File: config.mk
export PLATFORM = asap7
export DESIGN_NAME = btb_update_ctrl
export DESIGN_NICKNAME = d
export VERILOG_FILES = /design/src/rtl/btb_update_ctrl.sv
export SDC_FILE = /design/constraint.sdc
export NUM_CORES = 1
export LEC_CHECK = 0
export ABC_AREA = 1
export BUFFER_PORTS_ARGS = -buffer_cell BUFx3_ASAP7_75t_R
export CAP_MARGIN = 20
export CORE_MARGIN = 1
export CORE_UTILIZATION = 55
export CORNER = TC
export CTS_BUF_LIST = BUFx8_ASAP7_75t_R BUFx16f_ASAP7_75t_R
export CTS_CLUSTER_SIZE = 25
export DETAILED_ROUTE_END_ITERATION = 8
export PLACE_DENSITY_LB_ADDON = 0.2
export SLEW_MARGIN = 30
export SYNTH_ARGS = -nofsm -noshare
export SYNTH_HDL_FRONTEND = slang
export SYNTH_SLANG_ARGS = --single-unit
File: constraint.sdc
# times in ps, capacitances in fF
create_clock -name clk -period 470 [get_ports clk]
set_input_delay 23.5 -clock clk [delete_from_list [all_inputs] [get_ports clk]]
set_output_delay 23.5 -clock clk [all_outputs]
set_load 1 [all_outputs]
File: src/rtl/btb_update_ctrl.sv
// Purpose: write-side controller for the BTB arrays (tag/target/valid/2-bit counter); queues
//          resolved branches and applies each one as a read-modify-write.
// Latency: a record pushed at edge N is read in cycle N+1 and written at the edge ending cycle N+2.
// Backpressure: upd_ready = FIFO not full; the drain rate is one record per two cycles.
//
// Ports:
//   clk, rst                      clock, synchronous active-high reset
//   upd_valid/upd_ready           resolved-branch handshake, with upd_pc, upd_target, upd_taken
//   btb_rindex, btb_windex        read and write index shared by all arrays
//   btb_load                      array write enable
//   tag_dout/valid_dout/cnt_dout  array read data for btb_rindex
//   tag_din/target_din/valid_din/cnt_din  array write data; all zero while btb_load is low
//   busy                          records queued or a write in progress

// Generic synchronous FIFO with an occupancy count.
// Latency: a pushed word is visible at pop_dat in the next cycle.
// Backpressure: push is ignored when full and pop is ignored when empty.
module fifo #(
    parameter int W     = 8,
    parameter int DEPTH = 4
) (
    input  logic                       clk,
    input  logic                       rst,
    input  logic                       push,
    input  logic [W-1:0]               push_dat,
    input  logic                       pop,
    output logic [W-1:0]               pop_dat,
    output logic                       full,
    output logic                       empty,
    output logic [$clog2(DEPTH+1)-1:0] count
);
    localparam int PW = $clog2(DEPTH);
    localparam int CW = $clog2(DEPTH + 1);
    localparam logic [PW-1:0] PONE = PW'(1);
    localparam logic [CW-1:0] CONE = CW'(1);
    localparam logic [CW-1:0] CMAX = CW'(DEPTH);

    logic [W-1:0]  mem [DEPTH];
    logic [PW-1:0] wr_ptr;
    logic [PW-1:0] rd_ptr;
    logic          do_push;
    logic          do_pop;

    assign full    = (count == CMAX);
    assign empty   = (count == '0);
    assign do_push = push & ~full;
    assign do_pop  = pop & ~empty;
    assign pop_dat = mem[rd_ptr];

    always_ff @(posedge clk) begin
        if (rst) begin
            wr_ptr <= '0;
            rd_ptr <= '0;
            count  <= '0;
            // Storage is cleared so the head index reads as 0 after reset.
            for (int i = 0; i < DEPTH; i++) begin
                mem[i] <= '0;
            end
        end else begin
            if (do_push) begin
                mem[wr_ptr] <= push_dat;
                wr_ptr      <= wr_ptr + PONE;
            end
            if (do_pop) begin
                rd_ptr <= rd_ptr + PONE;
            end
            case ({do_push, do_pop})
                2'b10:   count <= count + CONE;
                2'b01:   count <= count - CONE;
                default: count <= count;
            endcase
        end
    end
endmodule

module btb_update_ctrl #(
    parameter int width     = 32,
    parameter int bit_entry = 5,
    parameter int qdepth    = 4
) (
    input  logic                      clk,
    input  logic                      rst,
    input  logic                      upd_valid,
    output logic                      upd_ready,
    input  logic [width-1:0]          upd_pc,
    input  logic [width-1:0]          upd_target,
    input  logic                      upd_taken,
    output logic [bit_entry-1:0]      btb_rindex,
    output logic [bit_entry-1:0]      btb_windex,
    output logic                      btb_load,
    input  logic [width-bit_entry-3:0] tag_dout,
    input  logic                      valid_dout,
    input  logic [1:0]                cnt_dout,
    output logic [width-bit_entry-3:0] tag_din,
    output logic [width-1:0]          target_din,
    output logic                      valid_din,
    output logic [1:0]                cnt_din,
    output logic                      busy
);
    localparam int tw = width - bit_entry - 2;
    localparam int cw = $clog2(qdepth + 1);

    typedef struct packed {
        logic [width-1:0] pc;
        logic [width-1:0] target;
        logic             taken;
    } upd_t;

    typedef enum logic {
        S_READ  = 1'b0,
        S_WRITE = 1'b1
    } state_t;

    state_t               state;
    state_t               state_nx;
    upd_t                 in_rec;
    upd_t                 head;
    logic                 q_full;
    logic                 q_empty;
    logic [cw-1:0]        q_count;
    logic                 q_push;
    logic                 q_pop;
    logic [bit_entry-1:0] head_index;
    logic [tw-1:0]        head_tag;
    logic                 hit_q;
    logic [1:0]           cnt_q;
    logic                 wr_en;
    logic [1:0]           cnt_nx;
    logic                 unused_pc_lsb;

    assign in_rec.pc     = upd_pc;
    assign in_rec.target = upd_target;
    assign in_rec.taken  = upd_taken;

    assign upd_ready = ~q_full;
    assign q_push    = upd_valid & upd_ready;

    fifo #(
        .W     ($bits(upd_t)),
        .DEPTH (qdepth)
    ) u_fifo (
        .clk      (clk),
        .rst      (rst),
        .push     (q_push),
        .push_dat (in_rec),
        .pop      (q_pop),
        .pop_dat  (head),
        .full     (q_full),
        .empty    (q_empty),
        .count    (q_count)
    );

    assign head_index    = head.pc[bit_entry+1:2];
    assign head_tag      = head.pc[width-1:bit_entry+2];
    assign unused_pc_lsb = &{1'b0, head.pc[1:0]};

    // Both ports always point at the head entry; the arrays forward din on a
    // matching index, which is why S_WRITE works only from the captured values.
    assign btb_rindex = head_index;
    assign btb_windex = head_index;

    always_ff @(posedge clk) begin
        if (rst) begin
            state <= S_READ;
            hit_q <= 1'b0;
            cnt_q <= 2'b00;
        end else begin
            state <= state_nx;
            if (state == S_READ && !q_empty) begin
                hit_q <= valid_dout & (tag_dout == head_tag);
                cnt_q <= cnt_dout;
            end
        end
    end

    always_comb begin
        state_nx = state;
        q_pop    = 1'b0;
        wr_en    = 1'b0;
        cnt_nx   = 2'b00;
        case (state)
            S_READ: begin
                if (!q_empty) begin
                    state_nx = S_WRITE;
                end
            end
            S_WRITE: begin
                state_nx = S_READ;
                q_pop    = 1'b1;
                if (hit_q) begin
                    wr_en = 1'b1;
                    if (head.taken) begin
                        cnt_nx = (cnt_q == 2'b11) ? 2'b11 : cnt_q + 2'b01;
                    end else begin
                        cnt_nx = (cnt_q == 2'b00) ? 2'b00 : cnt_q - 2'b01;
                    end
                end else if (head.taken) begin
                    // Allocate on a taken miss, starting weakly taken.
                    wr_en  = 1'b1;
                    cnt_nx = 2'b10;
                end
            end
            default: state_nx = S_READ;
        endcase
    end

    // Reset kills the write of an in-flight S_WRITE within the same cycle.
    assign btb_load   = wr_en & ~rst;
    assign tag_din    = btb_load ? head_tag    : '0;
    assign target_din = btb_load ? head.target : '0;
    assign valid_din  = btb_load;
    assign cnt_din    = btb_load ? cnt_nx      : 2'b00;

    assign busy = (q_count != '0) | (state == S_WRITE);
endmodule

==> out/metrics.yaml <==
status:
  run_status: "finished clean"
floorplan:
  placement_rows: 70
  start_util_pct: 55.5
  core_region_area_um2: 359
  die_area_um2: 443
  floorplan.io_pins: 169
  die_extent_in_y_um: 21.0
  chipWidth_um: 21.0
synthesis:
  netlist.area_leader.share_pct: 38.7
  netlist_area_um2: 199
  synthesis.area_per_instance_um2: 0.119
  syn_nets: 1771
  ys_seq_area_share_pct: 38.7
  synth_cell_type_count: 28
  synth.ff_latch_count: 265
  synth_async_reset_ratio_pct: 0
  leading_cell_types_by_total_area_after_synthesis: "DFFHQNx1_ASAP7_75t_R (39%), OA21x2_ASAP7_75t_R (9.4%), AO32x1_ASAP7_75t_R (7.5%), INVx1_ASAP7_75t_R (7.0%), OAI21x1_ASAP7_75t_R (5.8%)"
  syn_warnings: 1
  syn-instance-count: 1675
  synth_most_common_cell: "INVx1_ASAP7_75t_R"
  synth_flop_cell: "DFFHQNx1_ASAP7_75t_R"
  yosys-top-cells-count: "INVx1_ASAP7_75t_R (319), DFFHQNx1_ASAP7_75t_R (265), OA21x2_ASAP7_75t_R (183)"
  synth_top_area_cell: "DFFHQNx1_ASAP7_75t_R"
power:
  max-vdd-ir-drop_v: 0.00228
  power.share.clock_pct: 34.3
  power.switching_mw: 0.410
  cellPowerDensity_mw_per_mm2: 6540
  sw_frac_of_total_pct: 26.4
  combinational_power_share_pct: 18.4
  internal_power_mw: 1.14
  sequentialPowerShare_pct: 47.2
  power.leakage_nw: 231
grt:
  grt_max_degree: 148
  grt_pass1_vias: 15200
  gr-total-overflow: 0
  first_pass_grt_wire_length_um: 7390
  global_route.usage.total_pct: 12.8
timing:
  fin_skew_ps: 5.19
  final-hold-violation-count: 0
  max-slew-margin-rel_pct: 30.8
  worst_pin_slew_ps: 221
  finalCriticalPeriod_ps: 445
  finalCritPeriodShare_pct: 94.7
  final_slew_violations: 0
  worst_slack_ps: 24.7
  timing.final.setup_violations: 0
  f_max_mhz: 2250
  final_total_negative_setup_slack_ps: 0
  rsz0062_at_grt: "no"
setup_path:
  criticalPathCategory: "flop to primary output"
  startpoint_type: "flop"
  critical_path.max_fanout: 41
  critical_path_required_ps: 447
  worst_ep_arrival_time_ps: 422
  end_kind: "primary output"
cts:
  cts_tree: "built"
  cts.htree.levels: 1
  cts_inserted_buffers: 31
  cts_repair_resize_count: 0
  insertion_delay_ps: 86
  clk_path_buf_depth: 3
  clock-root-buffer: "BUFx8_ASAP7_75t_R"
  clock_sinks: 265
  clk_transition_reported_paths_ps: 16
cells_and_area:
  fin_nets: 2110
  fraction_of_final_layout_cells_with_drive_strength_greater_than_1_pct: 37.5
  insertedDiodeCount: 0
  syn2layout_area_growth_pct: 18.7
  utilization_pct: 65.9
  final_design_area_no_fill_um2: 237
placement:
  buffer_ports.inserted: 166
  placedInstanceArea_um2: 210
  dp_hpwl_um: 2660
  gpl.final_weighted_congestion: 0.564
  dpl_worst_slack_ps: 87.0
drt:
  drc: 0
  drtPass1Iterations: 4
  route.detailed.wl_per_inst_um: 2.16
  drt_first_iter_violations: 332
  vias_per_cell: 7.44
  drt.antenna.violating_nets: 0
  totalWireLength_um: 4700
  vias: 16200
min_path:
  hold_path_class: "primary input to flop"
run:
  max-cap-violations: 0
power by group through the flow:
| stage | clock, mW | sequential (mW) | combinational, mW |
|---|---|---|---|
| after floorplan | 0 | 0.750 | 0.205 |
| after detailed placement | 0 | 0.753 | 0.252 |
| after global routing | 0.555 | 0.732 | 0.298 |
| after global placement | 0 | 0.752 | 0.250 |
| final | 0.532 | 0.731 | 0.285 |
| after CTS | 0.533 | 0.732 | 0.281 |
what timing repair did:
| item | CTS | global route |
|---|---|---|
| hold endpoints to repair | 261 | 4 |
| hold buffers | 252 | 4 |
| setup buffers | 0 | 0 |
critical path, stage by stage, from the launching register on:
cell                  delay (ps)
DFFHQNx3_ASAP7_75t_R          78
INVx5_ASAP7_75t_R             27
AO21x1_ASAP7_75t_R            32
AO21x1_ASAP7_75t_R            24
NAND2x1_ASAP7_75t_R           20
OA211x2_ASAP7_75t_R           41
BUFx6f_ASAP7_75t_R            33
AND3x1_ASAP7_75t_R            40
BUFx3_ASAP7_75t_R             19
final cells by class:
class,instances,area (um^2)
clock inverter,17,0.816
inverter,323,14.3
tap,140,4.08
multi-input combinational,943,96.7
fill,1934,123
timing repair buffer,450,36.5
clock buffer,40,7.00
sequential,265,77.3
routing by layer:
layer	vias to the layer above	global-route usage [%]	wire length (um)
M1	6336	-	-
M2	8709	28.4	1630
M3	995	28.6	2450
M4	157	2.09	502
M5	0	2.19	120
M6	0	0	0
M7	-	0	0
stage by stage:
step	power (mW)	instances	hold slack [ps]
after floorplan	0.955	1675	33.9
after global placement	1.00	1863	50.7
after detailed placement	1.00	1863	51.2
after CTS	1.55	2172	0.155
after global routing	1.59	2178	0.0103
final	1.55	2178	2.91
cell usage in the layout (no fill, tap or decap), drive strengths merged:
master and instances:
OA211 4, NOR3 1, OAI21 100, NOR2 122, OAI22 1, NAND3 3, AO32 189, OR3 1
BUF 490, DFFHQN 265, AND2 8, OR2 2, OA21 183, AND3 74, INV 340, AO21 92
AOI21 47, NAND2 116
state kept, by name, summed over array words and instances (netlist names), named ones only:
| register | count |
|---|---|
| u_fifo.mem | 252 |
| u_fifo.count | 3 |
| cnt_q | 2 |
| u_fifo.rd_ptr | 2 |
| u_fifo.wr_ptr | 2 |
| hit_q | 1 |
| state | 1 |
final timing paths:
path	startpoint	to	slack (ps)	cells past startpoint
max	flop	tag_din[12]	25	8
min	upd_target[19]	u_fifo.mem[2][20]$_SDFFCE_PN0P_	3	4
max reg2reg	flop	hit_q$_SDFFE_PP0P_	69	12
min reg2reg	u_fifo.mem[2][8]$_SDFFCE_PN0P_	u_fifo.mem[2][8]$_SDFFCE_PN0P_	63	2
cell families (layout without fill, tap and decap cells):
group           Yosys count  after routing  synth area share, %
buf+inv                 467            830                 12.8
compound gates          616            616                 33.8
flops                   265            265                 38.7
simple gates            327            327                 14.7
Power figures use the tool's default switching activity.
